### src/rtl/interp_result_writer_if.sv
// Signal bundle between the bilinear interpolator, the result writer and the
// result-SRAM write port.
//
// Handshakes:
//   Pixel side: I_VALID/I_DATA come straight from the interpolator and have no
//   ready. A pixel is present for exactly one cycle, and only that cycle.
//   Write side: WEN is an active-low valid and W_READY is the ready. A write
//   transfers at a rising edge where WEN=0 and W_READY=1. While WEN=0 and
//   W_READY=0, W_ADDR and W_DATA hold their values. WEN returns to 1 without
//   a transfer only on START (head write abandoned) or RST.
interface interp_result_writer_if;
  logic       START;
  logic [7:0] I_DATA;
  logic       I_VALID;
  logic       WEN;
  logic [8:0] W_ADDR;
  logic [7:0] W_DATA;
  logic       W_READY;
  logic       BUSY;
  logic       DONE;
  logic       OVF;
  logic [7:0] MIN_PIX;
  logic [7:0] MAX_PIX;

  // Side that drives the pixel stream and grants SRAM writes.
  modport master (
    output START, I_DATA, I_VALID, W_READY,
    input  WEN, W_ADDR, W_DATA, BUSY, DONE, OVF, MIN_PIX, MAX_PIX
  );

  // The result writer itself.
  modport slave (
    input  START, I_DATA, I_VALID, W_READY,
    output WEN, W_ADDR, W_DATA, BUSY, DONE, OVF, MIN_PIX, MAX_PIX
  );
endinterface

### src/rtl/interp_result_writer.sv
// interp_result_writer: absorbs the interpolator's 289-pixel output stream
// (which cannot be stalled) into a small FIFO and drains it into the result
// SRAM through a back-pressured write port. Reports BUSY, a DONE pulse, a
// sticky overflow flag, and optional per-frame min/max.
//
// Build option: define STATS_EN to build the min/max statistics; without it
// MIN_PIX and MAX_PIX are tied to 0.
module interp_result_writer #(
  parameter int         DEPTH     = 8,
  parameter logic [8:0] BASE_ADDR = 9'd0
) (
  input  logic                  clk,
  input  logic                  RST,
  interp_result_writer_if.slave bus,
  output logic [1:0]            state_dbg
);

  localparam int          AW       = $clog2(DEPTH);
  localparam logic [AW:0] FULL_CNT = (AW+1)'(DEPTH);
  localparam logic [AW:0] PTR_ONE  = (AW+1)'(1);
  localparam logic [8:0]  LAST_IDX = 9'd288;

  typedef enum logic [1:0] {
    IDLE    = 2'd0,
    COLLECT = 2'd1,
    FLUSH   = 2'd2
  } state_t;

  state_t      state;
  logic [16:0] mem [DEPTH];
  logic [AW:0] wr_ptr;
  logic [AW:0] rd_ptr;
  logic [AW:0] count;
  logic [8:0]  in_idx;
  logic        busy_q;
  logic        done_q;
  logic        ovf_q;
  logic        empty;
  logic        full;
  logic        pop;
  logic        take;
  logic        push;
  logic        drop;
  logic        frame_end;
  logic [16:0] head;

  // FIFO status and per-cycle push/pop/drop decisions.
  always_comb begin
    count     = wr_ptr - rd_ptr;
    empty     = (count == '0);
    full      = (count == FULL_CNT);
    pop       = !empty && bus.W_READY;
    take      = bus.I_VALID && (state == COLLECT);
    // A full FIFO still accepts a pixel when the head leaves in the same cycle.
    push      = take && (!full || pop);
    drop      = take && full && !pop;
    frame_end = (state == FLUSH) && empty;
    head      = mem[rd_ptr[AW-1:0]];
  end

  // FIFO storage: each entry is {pixel index, pixel value}; no reset needed.
  always_ff @(posedge clk) begin
    if (push && !bus.START && !RST) begin
      mem[wr_ptr[AW-1:0]] <= {in_idx, bus.I_DATA};
    end
  end

  // Frame FSM, FIFO pointers, pixel counter and status flags.
  always_ff @(posedge clk) begin
    if (RST) begin
      state  <= IDLE;
      wr_ptr <= '0;
      rd_ptr <= '0;
      in_idx <= '0;
      busy_q <= 1'b0;
      done_q <= 1'b0;
      ovf_q  <= 1'b0;
    end else if (bus.START) begin
      // START restarts from any state and discards whatever is queued.
      state  <= COLLECT;
      wr_ptr <= '0;
      rd_ptr <= '0;
      in_idx <= '0;
      busy_q <= 1'b1;
      done_q <= 1'b0;
      ovf_q  <= 1'b0;
    end else begin
      done_q <= 1'b0;
      if (push) wr_ptr <= wr_ptr + PTR_ONE;
      if (pop)  rd_ptr <= rd_ptr + PTR_ONE;
      if (drop) ovf_q  <= 1'b1;
      case (state)
        COLLECT: begin
          // Dropped pixels still advance the index so later pixels keep
          // their addresses and the drop leaves a hole.
          if (take) begin
            in_idx <= in_idx + 9'd1;
            if (in_idx == LAST_IDX) state <= FLUSH;
          end
        end
        FLUSH: begin
          if (frame_end) begin
            state  <= IDLE;
            busy_q <= 1'b0;
            done_q <= 1'b1;
          end
        end
        default: ;
      endcase
    end
  end

  // Write port is fed from FIFO storage and pointer registers only.
  // The address add wraps modulo 512 by width.
  assign bus.WEN    = empty;
  assign bus.W_ADDR = empty ? 9'd0 : (BASE_ADDR + head[16:8]);
  assign bus.W_DATA = empty ? 8'd0 : head[7:0];
  assign bus.BUSY   = busy_q;
  assign bus.DONE   = done_q;
  assign bus.OVF    = ovf_q;
  assign state_dbg  = state;

`ifdef STATS_EN
  logic [7:0] run_min;
  logic [7:0] run_max;
  logic [7:0] min_q;
  logic [7:0] max_q;

  // Running min/max over accepted pixels; published when the frame completes.
  always_ff @(posedge clk) begin
    if (RST) begin
      run_min <= 8'hFF;
      run_max <= 8'h00;
      min_q   <= 8'h00;
      max_q   <= 8'h00;
    end else if (bus.START) begin
      run_min <= 8'hFF;
      run_max <= 8'h00;
    end else begin
      if (push) begin
        if (bus.I_DATA < run_min) run_min <= bus.I_DATA;
        if (bus.I_DATA > run_max) run_max <= bus.I_DATA;
      end
      if (frame_end) begin
        min_q <= run_min;
        max_q <= run_max;
      end
    end
  end

  assign bus.MIN_PIX = min_q;
  assign bus.MAX_PIX = max_q;
`else
  assign bus.MIN_PIX = 8'h00;
  assign bus.MAX_PIX = 8'h00;
`endif

endmodule

### src/flat_wrapper.sv
// flat-port wrapper written by rule: the top's interface ports become plain ports
module interp_result_writer_flat 
#(
  parameter int         DEPTH     = 8,
  parameter logic [8:0] BASE_ADDR = 9'd0
)
  (clk, RST, state_dbg, bus_START, bus_I_DATA, bus_I_VALID, bus_W_READY, bus_WEN, bus_W_ADDR, bus_W_DATA, bus_BUSY, bus_DONE, bus_OVF, bus_MIN_PIX, bus_MAX_PIX);
  interp_result_writer_if bus_i ();
  input  logic clk;
  input  logic RST;
  output logic [1:0] state_dbg;
  input wire logic [$bits(bus_i.START)-1:0] bus_START;
  input wire logic [$bits(bus_i.I_DATA)-1:0] bus_I_DATA;
  input wire logic [$bits(bus_i.I_VALID)-1:0] bus_I_VALID;
  input wire logic [$bits(bus_i.W_READY)-1:0] bus_W_READY;
  output wire logic [$bits(bus_i.WEN)-1:0] bus_WEN;
  output wire logic [$bits(bus_i.W_ADDR)-1:0] bus_W_ADDR;
  output wire logic [$bits(bus_i.W_DATA)-1:0] bus_W_DATA;
  output wire logic [$bits(bus_i.BUSY)-1:0] bus_BUSY;
  output wire logic [$bits(bus_i.DONE)-1:0] bus_DONE;
  output wire logic [$bits(bus_i.OVF)-1:0] bus_OVF;
  output wire logic [$bits(bus_i.MIN_PIX)-1:0] bus_MIN_PIX;
  output wire logic [$bits(bus_i.MAX_PIX)-1:0] bus_MAX_PIX;
  assign bus_i.START = bus_START;
  assign bus_i.I_DATA = bus_I_DATA;
  assign bus_i.I_VALID = bus_I_VALID;
  assign bus_i.W_READY = bus_W_READY;
  assign bus_WEN = bus_i.WEN;
  assign bus_W_ADDR = bus_i.W_ADDR;
  assign bus_W_DATA = bus_i.W_DATA;
  assign bus_BUSY = bus_i.BUSY;
  assign bus_DONE = bus_i.DONE;
  assign bus_OVF = bus_i.OVF;
  assign bus_MIN_PIX = bus_i.MIN_PIX;
  assign bus_MAX_PIX = bus_i.MAX_PIX;
  interp_result_writer #(.DEPTH(DEPTH), .BASE_ADDR(BASE_ADDR)) u_core (.clk(clk), .RST(RST), .bus(bus_i), .state_dbg(state_dbg));
endmodule
### config.mk
export PLATFORM = ihp-sg13g2
export DESIGN_NAME = interp_result_writer_flat
export DESIGN_NICKNAME = d
export VERILOG_FILES = /design/src/rtl/interp_result_writer_if.sv /design/src/rtl/interp_result_writer.sv /design/src/flat_wrapper.sv
export SDC_FILE = /design/constraint.sdc
export NUM_CORES = 1
export LEC_CHECK = 0
export BUFFER_PORTS_ARGS = -buffer_cell sg13g2_buf_2
export CELL_PAD_IN_SITES_DETAIL_PLACEMENT = 1
export CELL_PAD_IN_SITES_GLOBAL_PLACEMENT = 1
export CORE_UTILIZATION = 48
export CTS_BUF_LIST = sg13g2_buf_8
export CTS_CLUSTER_SIZE = 4
export DETAILED_ROUTE_END_ITERATION = 8
export GPL_ROUTABILITY_DRIVEN = 0
export GPL_TIMING_DRIVEN = 0
export PLACE_DENSITY_LB_ADDON = 0.1
export RECOVER_POWER = 50
export SYNTH_ARGS = -nofsm -noshare
export SYNTH_HDL_FRONTEND = slang
export SYNTH_SLANG_ARGS = --single-unit
### constraint.sdc
create_clock -name clk -period 1.4 [get_ports clk]
set_clock_uncertainty 0.05 [all_clocks]
set_input_delay 0.28 -clock clk [delete_from_list [all_inputs] [get_ports clk]]
set_output_delay 0.28 -clock clk [all_outputs]
set_load 0.02 [all_outputs]
==> flow_summary.rst, run 1 <==
.. list-table::
   :header-rows: 1

   * - Metric
     - Value
   * - Internal power
     - 9.13 mW
   * - I/O pin count
     - 52
   * - Fraction of power consumed by combinational cells
     - 0.043
   * - CTS buffer count
     - 49
   * - CP Cell Sequence
     - buf_8 -> buf_16 -> inv_8 -> a22oi_1 -> a22oi_1 -> buf_4 -> nor2_2 -> buf_8 -> buf_16 -> buf_16 -> nor2_2 -> buf_8
   * - Number of well taps
     - 0
   * - Static leakage
     - 698 nW
   * - Yosys warning count
     - 1
   * - H-Tree Depth
     - 5
   * - Switching pwr
     - 1.73 mW
   * - Via count of the first global-routing pass
     - 5955
   * - Synthesized area
     - 14400 um^2
   * - Final TNS setup
     - -40.24 ns
   * - DRT Metal2 WL
     - 19100 um
   * - Via density per instance
     - 5.87
   * - Relative contribution of the clock network to total power
     - 0.371
   * - DRT iter0 DRCs
     - 259
   * - Ranking of synthesized cells by area
     - sg13g2_dfrbpq_1 55%, sg13g2_mux2_1 17%, sg13g2_mux4_1 9.0%
   * - Initial antenna violation count
     - 0
   * - Failing checks
     - fanout limit, setup timing
   * - Worst path required time
     - 1.07 ns
   * - Total congestion overflow after global routing
     - 0
   * - Clock tree from TritonCTS
     - done
   * - Count of filler cells inserted in the layout
     - 1550
   * - Cell type group with the largest total delay on the critical path
     - buffers and inverters
   * - Clock insertion delay at the later pin of the skew report
     - 0.31 ns
   * - Core outline area
     - 29400 um^2
   * - Sort of element at the end of the critical path
     - output pin
   * - Clock tree buffer depth
     - 3
   * - Startpoint of the most critical register-to-register path
     - u_core.wr_ptr[0]
   * - Actual transition at the worst max-transition pin
     - 0.248 ns
   * - Most used routing layer in global routing
     - Metal2
   * - Number of hold-slack violations in the final timing report
     - 0
   * - Cell accounting for the most synthesized area
     - sg13g2_dfrbpq_1
   * - Total wire length after detailed routing
     - 33000 um
   * - Buffers added on ports
     - 27
   * - Largest voltage drop on the vdd net
     - 5.59 mV
   * - Flip-flop and latch count after synthesis
     - 161
   * - Max-fanout violation count
     - 1
   * - Count of antenna diodes in the layout
     - 0
   * - Critical Path Fanout Max
     - 8
   * - Metal3 Wirelength
     - 13500 um
   * - 1st-pass router iterations
     - 4
   * - Starting density of the core
     - 0.491
   * - Total Routing Usage GR
     - 0.0975
   * - Number of instances in the synthesized netlist
     - 576
   * - Critical path arrival
     - 1.50 ns
   * - Cell at the root of the clock tree
     - sg13g2_buf_8
   * - Post-route worst setup slack
     - -0.427 ns
   * - Number of nets with antenna violations after detailed routing
     - 0
   * - Share of cells above drive strength 1
     - 0.246
   * - Detailed placer's ending HPWL
     - 20200 um
   * - Startpoint of the most critical setup path
     - u_core.wr_ptr[1]
   * - Headroom to the max-slew limit
     - 0.901
   * - Area overhead of the layout relative to synthesis
     - 37.8%
   * - Metal2 track utilization from global routing
     - 0.250
   * - Number of hold-repair buffers added at the cts stage
     - 0
   * - Register-to-register path setup slack
     - -0.34 ns
   * - Worst hold slack
     - 0.0740 ns
   * - Number of buffers and inverters on the critical path
     - 8
   * - Number of failing setup endpoints in the final timing report
     - 159
   * - Unique masters post-synth
     - 39
   * - Placement Rows
     - 45
   * - Tmin final
     - 1.83 ns
   * - Number of max-slew violations in the final report
     - 0
   * - Cell at the slowest stage of the critical path
     - sg13g2_dfrbpq_2
   * - Fraction of power spent switching nets
     - 0.160
   * - Post-layout instance area
     - 19900 um^2
   * - Metal3 Track Usage GR
     - 0.150
   * - First-pass GRT wire length
     - 46500 um
   * - Pre-CTS setup slack
     - -0.920 ns
   * - Global routing usage on Metal4
     - 0.000512
   * - Via Count
     - 5391
   * - Pin count of the biggest net entering global routing
     - 17
   * - Die extent in y
     - 208 um
   * - Total power density per cell area
     - 546 nW/um^2
   * - Detail-routed net length per standard cell
     - 35.9 um
   * - Top cell type's share of synthesized area
     - 0.547
   * - CP Launch Type
     - register
   * - Clock edge transition at the registers on the reported setup and hold paths
     - 0.03 ns
   * - Upper clock frequency limit
     - 547 MHz
   * - Part of the power in registers
     - 0.586
   * - Setup CP Type
     - register to output pin
   * - Metal4 WL
     - 392 um
   * - Sum of internal, switching and leakage power
     - 10.9 mW
   * - Sequential area share after synthesis
     - 0.547
   * - Worst min-delay path class
     - primary input to register
   * - Maximum Capacitance Violations
     - 0
   * - Die Span X
     - 208 um
   * - Result of the run
     - finished with violations
   * - Net total in the final layout
     - 932
   * - Hold wc startpoint
     - RST
   * - Cell Area, Placed
     - 16200 um^2
   * - Post-Syn Area per Cell
     - 25.0 um^2
   * - Post-route DRC
     - 0
   * - Num Clock Sinks
     - 161
   * - Area of the die
     - 43400 um^2
   * - RSZ-0062 raised after global routing
     - yes
   * - Stage delay of the slowest cell on the critical path
     - 0.20 ns
   * - Tcrit/Tclk final
     - 1.31
## power by group through the flow
stage	logic (mW)	registers (mW)	clock network (mW)
final	0.467	6.36	4.03
after CTS	0.430	6.36	3.99
after detailed placement	0.367	6.41	0
after global routing	0.504	6.36	4.26
after global placement	0.355	6.41	0
after floorplan	0.300	6.41	0
## final timing paths
path / endpoint / cells after the start
setup / recovery: bus_W_ADDR[2] / 12
hold / removal: u_core.state_dbg[0] / 2
setup reg to reg: u_core.mem[3][4] / 15
hold reg to reg: u_core.bus.OVF / 2
## area by class of cell
cell class	instances	area, um^2	area share
flip-flops and latches	161	7900	0.397
plain buffers	71	1260	0.0633
multi-input cells	332	5560	0.280
tie cells	177	1280	0.0646
inverters	5	39.9	0.00201
clock buffers	49	1160	0.0581
repair buffers	122	2680	0.135
clock inverters	1	5.44	0.000274
## Yosys cell counts, drive strengths merged
| master | n |
|---|---|
| dfrbpq | 161 |
| mux2 | 141 |
| buf | 76 |
| nor2 | 37 |
| mux4 | 34 |
| a21oi | 25 |
| nor2b | 18 |
| o21ai | 8 |
| xnor2 | 8 |
| and2 | 6 |
| nand2 | 6 |
| nor3 | 6 |
| or3 | 6 |
| inv | 5 |
| nor4 | 5 |
| xor2 | 5 |
| nand2b | 4 |
| nand3 | 4 |
| nand4 | 4 |
| and3 | 3 |
| or4 | 3 |
| a22oi | 2 |
| nand3b | 2 |
| or2 | 2 |
| a21o | 1 |
| a221oi | 1 |
| and4 | 1 |
| tiehi | 1 |
| tielo | 1 |
## kinds of logic after synthesis
family          Yosys count  share of synthesized area
other cells               2                    0.00101
simple gates            107                     0.0697
mux                     175                      0.268
buf+inv                  81                     0.0771
compound gates           37                     0.0245
xor+xnor                 13                     0.0131
flops                   161                      0.547
## sequential cells by signal, summed over array words and instances, names as in the netlist, named ones only
signal / cells
u_core.wr_ptr: 4
u_core.bus.OVF: 1
u_core.bus.DONE: 1
u_core.rd_ptr: 4
u_core.state_dbg: 2
u_core.mem: 136
u_core.bus.BUSY: 1
u_core.in_idx: 9
## cell usage in the layout, fill, tap and decap left out, drive strengths merged, types with 8 or more instances in the layout
cell	netlist	layout
tielo	1	16
xnor2	8	8
nor2b	18	18
mux4	34	34
o21ai	8	8
buf	76	242
mux2	141	141
dfrbpq	161	161
nor2	37	37
tiehi	1	161
a21oi	25	25
## timing repair
| item | CTS | global route |
|---|---|---|
| setup endpoints to repair | 169 | 168 |
| gates resized for setup | 174 | 60 |
| setup buffers | 38 | 32 |
| pin swaps | 33 | 22 |
## per-layer routing
layer,share of wire,vias up
Metal3,0.41,59
Metal2,0.58,2602
Metal4,0.012,4
Metal1,-,2726
Metal5,0.00073,-
## metrics by stage
| stage | utilization | cells |
|---|---|---|
| floorplan | - | 751 |
| global placement | 0.544 | 778 |
| detailed placement | 0.552 | 813 |
| CTS | 0.658 | 899 |
| global route | 0.676 | 918 |
| finish | 0.676 | 918 |
Note: power is estimated with default switching activity, not from simulation.
==> inputs of run 2 (changes only) <==
REMOVE_ABC_BUFFERS = 1   (was unset)
==> run 2 against run 1 <==
- the run still ends with fanout limit, setup timing unresolved
- worst setup slack improved by 0.064 ns
- routed wire length shrank 4.4%
- sequential power hardly changed
- cell area down 5.2%
- critical path depth fell by 2
- utilization fell by 3.5 points
==> flow_summary.rst, run 2 (synthesis gave the netlist of run 1 again) <==
.. list-table::
   :header-rows: 1

   * - Metric
     - Value
   * - Clock insertion delay at the later pin of the skew report
     - 0.31 ns (about the same)
   * - Most frequent cells in the layout
     - 161 x sg13g2_tiehi, 152 x sg13g2_dfrbpq_1, 134 x sg13g2_mux2_1, 105 x sg13g2_buf_8, 47 x sg13g2_buf_1
   * - Stage delay of the slowest cell on the critical path
     - 0.24 ns (+0.04 ns)
   * - Headroom to the max-slew limit
     - 0.906 (+0.00508)
   * - Via count of the first global-routing pass
     - 5713 (-4.1%)
   * - Tcrit/Tclk final
     - 1.26 (-0.0454)
   * - Max-fanout violation count
     - 1 (unchanged)
   * - RSZ-0062 raised after global routing
     - yes
   * - Part of the power in registers
     - 0.591 (+0.005)
   * - Via Count
     - 5314 (-1.4%)
   * - Largest voltage drop on the vdd net
     - 4.81 mV (-14%)
   * - Maximum Capacitance Violations
     - 0 (unchanged)
   * - Cell repeated most along the worst path
     - sg13g2_buf_8
   * - Register-to-register path setup slack
     - -0.36 ns (-0.02 ns)
   * - Cell Area, Placed
     - 15300 um^2 (-5.5%)
   * - Share of cells above drive strength 1
     - 0.246 (about the same)
   * - Fraction of power consumed by combinational cells
     - 0.040 (-0.003)
   * - Number of max-slew violations in the final report
     - 0 (unchanged)
   * - Total congestion overflow after global routing
     - 0 (unchanged)
   * - Post-layout instance area
     - 18800 um^2 (-5.2%)
   * - Number of placed instances, taps included
     - 767 (-5.7%)
   * - Metal3 Wirelength
     - 13200 um (-1.9%)
   * - 1st-pass router iterations
     - 4 (unchanged)
   * - Number of hold-repair buffers added at the cts stage
     - 0 (unchanged)
   * - First-pass GRT wire length
     - 45300 um (-2.6%)
   * - Setup CP Type
     - register to register
   * - Area overhead of the layout relative to synthesis
     - 30.6%
   * - Worst min-delay path class
     - primary input to register
   * - Detail-routed net length per standard cell
     - 35.7 um (-0.54%)
   * - Core outline area
     - 29400 um^2 (unchanged)
   * - Critical path arrival
     - 1.89 ns (+0.39 ns)
   * - Worst R2R Path Depth
     - 10 (-5)
   * - Critical Path Fanout Max
     - 7 (-1)
   * - Total wire length after detailed routing
     - 31500 um (-4.4%)
   * - H-Tree Depth
     - 5 (unchanged)
   * - Detailed placer's ending HPWL
     - 19100 um (-5.2%)
   * - Internal power
     - 9.11 mW (-0.15%)
   * - Startpoint of the most critical register-to-register path
     - u_core.wr_ptr[2]
   * - Relative contribution of the clock network to total power
     - 0.369 (-0.002)
   * - Most frequent standard cell in the layout excluding fill and tap cells
     - sg13g2_tiehi
   * - CP Cell Sequence
     - xnor2_1 -> buf_1 -> nand4_1 -> a221oi_1 -> buf_2 -> buf_8 -> or4_1 -> buf_8 -> buf_16 -> mux2_1
   * - Fraction of power spent switching nets
     - 0.154 (-0.00549)
   * - Number of nets with antenna violations after detailed routing
     - 0 (unchanged)
   * - Die Span X
     - 208 um (unchanged)
   * - Result of the run
     - finished with violations
   * - Total Routing Usage GR
     - 0.0955 (-0.00204)
   * - Num Clock Sinks
     - 161 (unchanged)
   * - Initial antenna violation count
     - 0 (unchanged)
   * - Starting density of the core
     - 0.491 (unchanged)
   * - Last element of the critical path
     - u_core.mem[4][8]
   * - Actual transition at the worst max-transition pin
     - 0.235 ns (-0.0127 ns)
   * - Die extent in y
     - 208 um (unchanged)
   * - DRT Metal2 WL
     - 16700 um (-12%)
   * - Number of failing setup endpoints in the final timing report
     - 161 (+1.3%)
   * - Buffers added on ports
     - 35 (+30%)
   * - Worst R2R End
     - u_core.mem[4][8]
   * - CP Launch Type
     - register
   * - Pin count of the biggest net entering global routing
     - 17 (unchanged)
   * - Tmin final
     - 1.76 ns (-0.0635 ns)
   * - Static leakage
     - 743 nW (+6.4%)
   * - Cell at the root of the clock tree
     - sg13g2_buf_8
   * - Area of the die
     - 43400 um^2 (unchanged)
   * - Max reg flops
     - 136 (unchanged)
   * - Cell at the slowest stage of the critical path
     - sg13g2_dfrbpq_2
   * - Startpoint of the most critical setup path
     - u_core.wr_ptr[2]
   * - Total power density per cell area
     - 572 nW/um^2 (+4.7%)
   * - Post-route DRC
     - 0 (unchanged)
   * - Upper clock frequency limit
     - 567 MHz (+3.6%)
   * - Sort of element at the end of the critical path
     - register
   * - I/O pin count
     - 52 (unchanged)
   * - Via density per instance
     - 6.02 (+2.6%)
   * - Worst path required time
     - 1.53 ns (+0.46 ns)
   * - Metal4 WL
     - 1540 um (+290%)
   * - Final non-filler cell total
     - 882 (-3.9%)
   * - Clock edge transition at the registers on the reported setup and hold paths
     - 0.03 ns (about the same)
   * - Failing checks
     - fanout limit, setup timing
   * - Number of hold-slack violations in the final timing report
     - 0 (unchanged)
   * - DRT iter0 DRCs
     - 236 (-8.9%)
   * - Clock tree buffer depth
     - 3 (unchanged)
   * - Post-route worst setup slack
     - -0.364 ns (+0.0635 ns)
   * - Net total in the final layout
     - 896 (-3.9%)
   * - Number of well taps
     - 0 (unchanged)
   * - CTS buffer count
     - 49 (unchanged)
   * - Count of antenna diodes in the layout
     - 0 (unchanged)
   * - Placement Rows
     - 45 (unchanged)
   * - Switching pwr
     - 1.66 mW (-4.2%)
   * - Clock tree from TritonCTS
     - done
run 2: worst min-delay path by stage:
stage          slack [ns]  depth (start not counted)                  end        startpoint
2_1_floorplan        0.25                          1     u_core.mem[5][0]  u_core.mem[5][0]
3_3_place_gp         0.23                          2       u_core.bus.OVF    u_core.bus.OVF
3_5_place_dp         0.23                          2       u_core.bus.OVF    u_core.bus.OVF
4_1_cts              0.07                          2  u_core.state_dbg[0]               RST
5_1_grt              0.07                          2  u_core.state_dbg[0]               RST
6_report             0.08                          2  u_core.state_dbg[0]               RST
run 2: routing by layer:
layer | track usage | part of all wire | up-vias
Metal1 | - | - | 2643
Metal2 | 0.238 | 0.53 | 2522
Metal3 | 0.149 | 0.42 | 149
Metal4 | 0.00389 | 0.049 | 0
Metal5 | 0 | 0 | -
run 2: worst max-delay path: cells and delay by family (launching register included):
kind / cells / cell delay (ns)
buffers and inverters: 5 / 0.57
AO/OA/AOI/OAI: 1 / 0.14
AND/OR/NAND/NOR: 2 / 0.32
multiplexers: 1 / 0.17
flip-flops: 1 / 0.24
XOR/XNOR: 1 / 0.14
run 2: power groups by stage:
stage	Combinational, mW	Sequential, mW	Clock (mW)
after floorplan	0.250	6.41	0
after global placement	0.320	6.42	0
after detailed placement	0.339	6.41	0
after CTS	0.401	6.36	3.99
after global routing	0.476	6.37	4.21
final	0.435	6.36	3.97
run 2: cell type report:
cell class,count,area [um^2]
Timing Repair Buffer,157,2910
Fill cell,1588,10600
Inverter,5,29.0
Clock buffer,49,1160
Sequential cell,161,7900
Clock inverter,1,5.44
Tie cell,177,1280
Multi-Input combinational cell,332,5550
run 2: stage by stage:
| step | worst slack, ns | power (mW) | hold WS (ns) | util | TNS, ns |
|---|---|---|---|---|---|
| 2_1_floorplan | -0.770 | 6.66 | 0.249 | - | -91.57 |
| 3_3_place_gp | -2.07 | 6.74 | 0.225 | 0.508 | -203.21 |
| 3_5_place_dp | -1.41 | 6.75 | 0.228 | 0.522 | -144.94 |
| 4_1_cts | -0.285 | 10.8 | 0.0654 | 0.623 | -16.59 |
| 5_1_grt | -0.470 | 11.1 | 0.0689 | 0.641 | -64.58 |
| 6_report | -0.364 | 10.8 | 0.0811 | 0.641 | -47.96 |
run 2: what timing repair did:
item,in CTS,in global routing
resized for setup,177,55
pin swaps,36,23
setup buffers,60,26
endpoints found under the setup margin,165,168
==> inputs of run 3 (changes only) <==
CORE_UTILIZATION = 53   (was 48)
CTS_CLUSTER_SIZE = 5   (was 4)
clock period = 2 ns   (was 1.4 ns; I/O delays follow)
==> run 3 against run 2 <==
- the run ends with fanout limit unresolved
- die area fell by 7.9%
- global-route usage fell by 0.17 points
- sequential share of layout area is 4.4 points higher
- utilization fell by 0.51 points
- largest cell class unchanged
==> flow_summary.rst, run 3 (synthesis gave the netlist of run 1 again) <==
.. list-table::
   :header-rows: 1

   * - Metric
     - Value
   * - Via density per instance
     - 5.98 (-0.77%)
   * - Clock tree buffer depth
     - 3 (unchanged)
   * - Actual transition at the worst max-transition pin
     - 0.275 ns (+0.0397 ns)
   * - Most frequent standard cell in the layout excluding fill and tap cells
     - sg13g2_tiehi
   * - Detail-routed net length per standard cell
     - 33.3 um (-6.7%)
   * - Total power density per cell area
     - 440 nW/um^2 (-23%)
   * - Post-route worst setup slack
     - 0.0737 ns (+0.437 ns)
   * - Core outline area
     - 26800 um^2 (-9.0%)
   * - Cell at the root of the clock tree
     - sg13g2_buf_8
   * - Number of hold-repair buffers added at the cts stage
     - 0 (unchanged)
   * - Highest routed layer
     - Metal5
   * - CTS buffer count
     - 49 (unchanged)
   * - Pre-CTS setup slack
     - -0.867 ns (+0.543 ns)
   * - Die extent in y
     - 200 um (-4.0%)
   * - Via Count
     - 5010 (-5.7%)
   * - Clock edge transition at the registers on the reported setup and hold paths
     - 0.03 ns (about the same)
   * - First-pass GRT wire length
     - 41500 um (-8.4%)
   * - Tcrit/Tclk final
     - 0.963 (-0.297)
   * - Setup CP Type
     - register to register
   * - Buffers added on ports
     - 35 (unchanged)
   * - H-Tree Depth
     - 5 (unchanged)
   * - Detailed placer's ending HPWL
     - 19600 um (+2.6%)
   * - Initial antenna violation count
     - 0 (unchanged)
   * - Upper clock frequency limit
     - 519 MHz (-8.4%)
   * - Metal3 Wirelength
     - 11900 um (-9.9%)
   * - Number of failing setup endpoints in the final timing report
     - 0 (-100%)
   * - CP Launch Type
     - register
   * - Area overhead of the layout relative to synthesis
     - 17.9%
   * - Worst path required time
     - 2.13 ns (+0.60 ns)
   * - Worst min-delay path class
     - primary input to register
   * - Total Routing Usage GR
     - 0.0937 (-0.00172)
   * - Static leakage
     - 643 nW (-14%)
   * - Post-route DRC
     - 0 (unchanged)
   * - Clock insertion delay at the later pin of the skew report
     - 0.31 ns (about the same)
   * - Via count of the first global-routing pass
     - 5433 (-4.9%)
   * - Max reg flops
     - 136 (unchanged)
   * - 1st-pass router iterations
     - 4 (unchanged)
   * - Number of nets with antenna violations after detailed routing
     - 0 (unchanged)
   * - Share of cells above drive strength 1
     - 0.166 (-0.0802)
   * - Starting density of the core
     - 0.539 (+0.0483)
   * - DRT Metal2 WL
     - 15400 um (-8.0%)
   * - Headroom to the max-slew limit
     - 0.890 (-0.0158)
   * - Number of well taps
     - 0 (unchanged)
   * - Max-fanout violation count
     - 1 (unchanged)
   * - Placement Rows
     - 43 (-4.4%)
   * - Tmin final
     - 1.93 ns (+0.163 ns)
   * - Die Span X
     - 200 um (-4.0%)
   * - Critical Path Fanout Max
     - 8 (+1)
   * - Failing checks
     - fanout limit
   * - I/O pin count
     - 52 (unchanged)
   * - Total congestion overflow after global routing
     - 0 (unchanged)
   * - Net total in the final layout
     - 852 (-4.9%)
   * - Largest voltage drop on the vdd net
     - 13.7 mV (+180%)
   * - Util after Layout
     - 0.636 (-0.00515)
   * - Sort of element at the end of the critical path
     - register
   * - DRT iter0 DRCs
     - 209 (-11%)
   * - Number of hold-slack violations in the final timing report
     - 0 (unchanged)
   * - Critical path arrival
     - 2.06 ns (+0.17 ns)
   * - Worst hold slack
     - 0.191 ns (+0.110 ns)
   * - Area of the die
     - 40000 um^2 (-7.9%)
   * - Number of placed instances, taps included
     - 767 (unchanged)
   * - Final non-filler cell total
     - 838 (-5.0%)
   * - Count of antenna diodes in the layout
     - 0 (unchanged)
   * - Pin count of the biggest net entering global routing
     - 17 (unchanged)
   * - Register-to-register path setup slack
     - 0.07 ns (+0.44 ns)
   * - Num Clock Sinks
     - 161 (unchanged)
   * - Number of max-slew violations in the final report
     - 0 (unchanged)
   * - Result of the run
     - finished with violations
   * - Most frequent cells in the layout
     - 161 x sg13g2_tiehi, 159 x sg13g2_dfrbpq_1, 134 x sg13g2_mux2_1, 60 x sg13g2_buf_8, 49 x sg13g2_buf_1
   * - Maximum Capacitance Violations
     - 0 (unchanged)
   * - Clock tree from TritonCTS
     - done
   * - Total wire length after detailed routing
     - 27900 um (-11%)
   * - Metal4 WL
     - 596 um (-61%)
run 3: changes by cell type in the layout (fill, tap and decap cells not counted), moves of 2 or more:
cell | before | now
sg13g2_dfrbpq_1 | 152 | 159
sg13g2_a21oi_1 | 18 | 24
sg13g2_buf_16 | 20 | 1
sg13g2_nor2_2 | 21 | 5
sg13g2_buf_1 | 47 | 49
sg13g2_nor2_1 | 16 | 32
sg13g2_a21oi_2 | 7 | 1
sg13g2_buf_2 | 28 | 38
sg13g2_dfrbpq_2 | 9 | 2
sg13g2_buf_4 | 6 | 14
sg13g2_buf_8 | 105 | 60
run 3: what timing repair did:
item                                   in CTS  in global routing
resized for setup                          61                 17
endpoints found under the hold margin       0                  0
pin swaps                                   9                  5
setup endpoints to repair                 138                 69
setup buffers                               9                 13
run 3: layer usage:
layer | up-vias | track usage
Metal3 | 85 | 0.144
Metal1 | 2559 | -
Metal5 | - | 0
Metal4 | 3 | 0.00354
Metal2 | 2363 | 0.237
run 3: final cells by class:
class | instances | area [um^2]
multi-input combinational | 332 | 5440
tie | 177 | 1280
fill | 1526 | 9750
clock buffer | 49 | 1160
clock inverter | 1 | 5.44
timing repair buffer | 113 | 1210
inverter | 5 | 27.2
sequential | 161 | 7890
run 3: worst max-delay path: stages (launching register included):
cell             delay (ns)
sg13g2_dfrbpq_2        0.22
sg13g2_buf_8           0.10
sg13g2_inv_1           0.04
sg13g2_a22oi_1         0.12
sg13g2_a22oi_1         0.14
sg13g2_buf_1           0.10
sg13g2_buf_1           0.08
sg13g2_buf_1           0.07
sg13g2_buf_1           0.06
sg13g2_buf_1           0.07
sg13g2_buf_1           0.06
sg13g2_buf_1           0.06
sg13g2_buf_1           0.07
sg13g2_buf_1           0.15
sg13g2_o21ai_1         0.19
sg13g2_mux2_1          0.20
run 3: where the power goes:
part           switching, mW  internal (mW)
logic                  0.141          0.125
registers             0.0209           4.43
clock network          0.974           1.79
total                   1.14           6.35
run 3: worst paths after layout:
check,startpoint,cells after the start,end
min,RST,2,u_core.state_dbg[0]
max,u_core.wr_ptr[1],15,u_core.rd_ptr[0]
max reg2reg,u_core.wr_ptr[1],15,u_core.rd_ptr[0]
min reg2reg,u_core.bus.OVF,2,u_core.bus.OVF
run 3: stage by stage:
stage          TNS, ns  total power, mW  area, um^2
2_1_floorplan   -10.03             4.66       14600
3_3_place_gp   -105.58             4.72       14900
3_5_place_dp    -59.85             4.73       15300
4_1_cts              0             7.49       16800
5_1_grt         -0.107             7.68       17000
6_report             0             7.49       17000
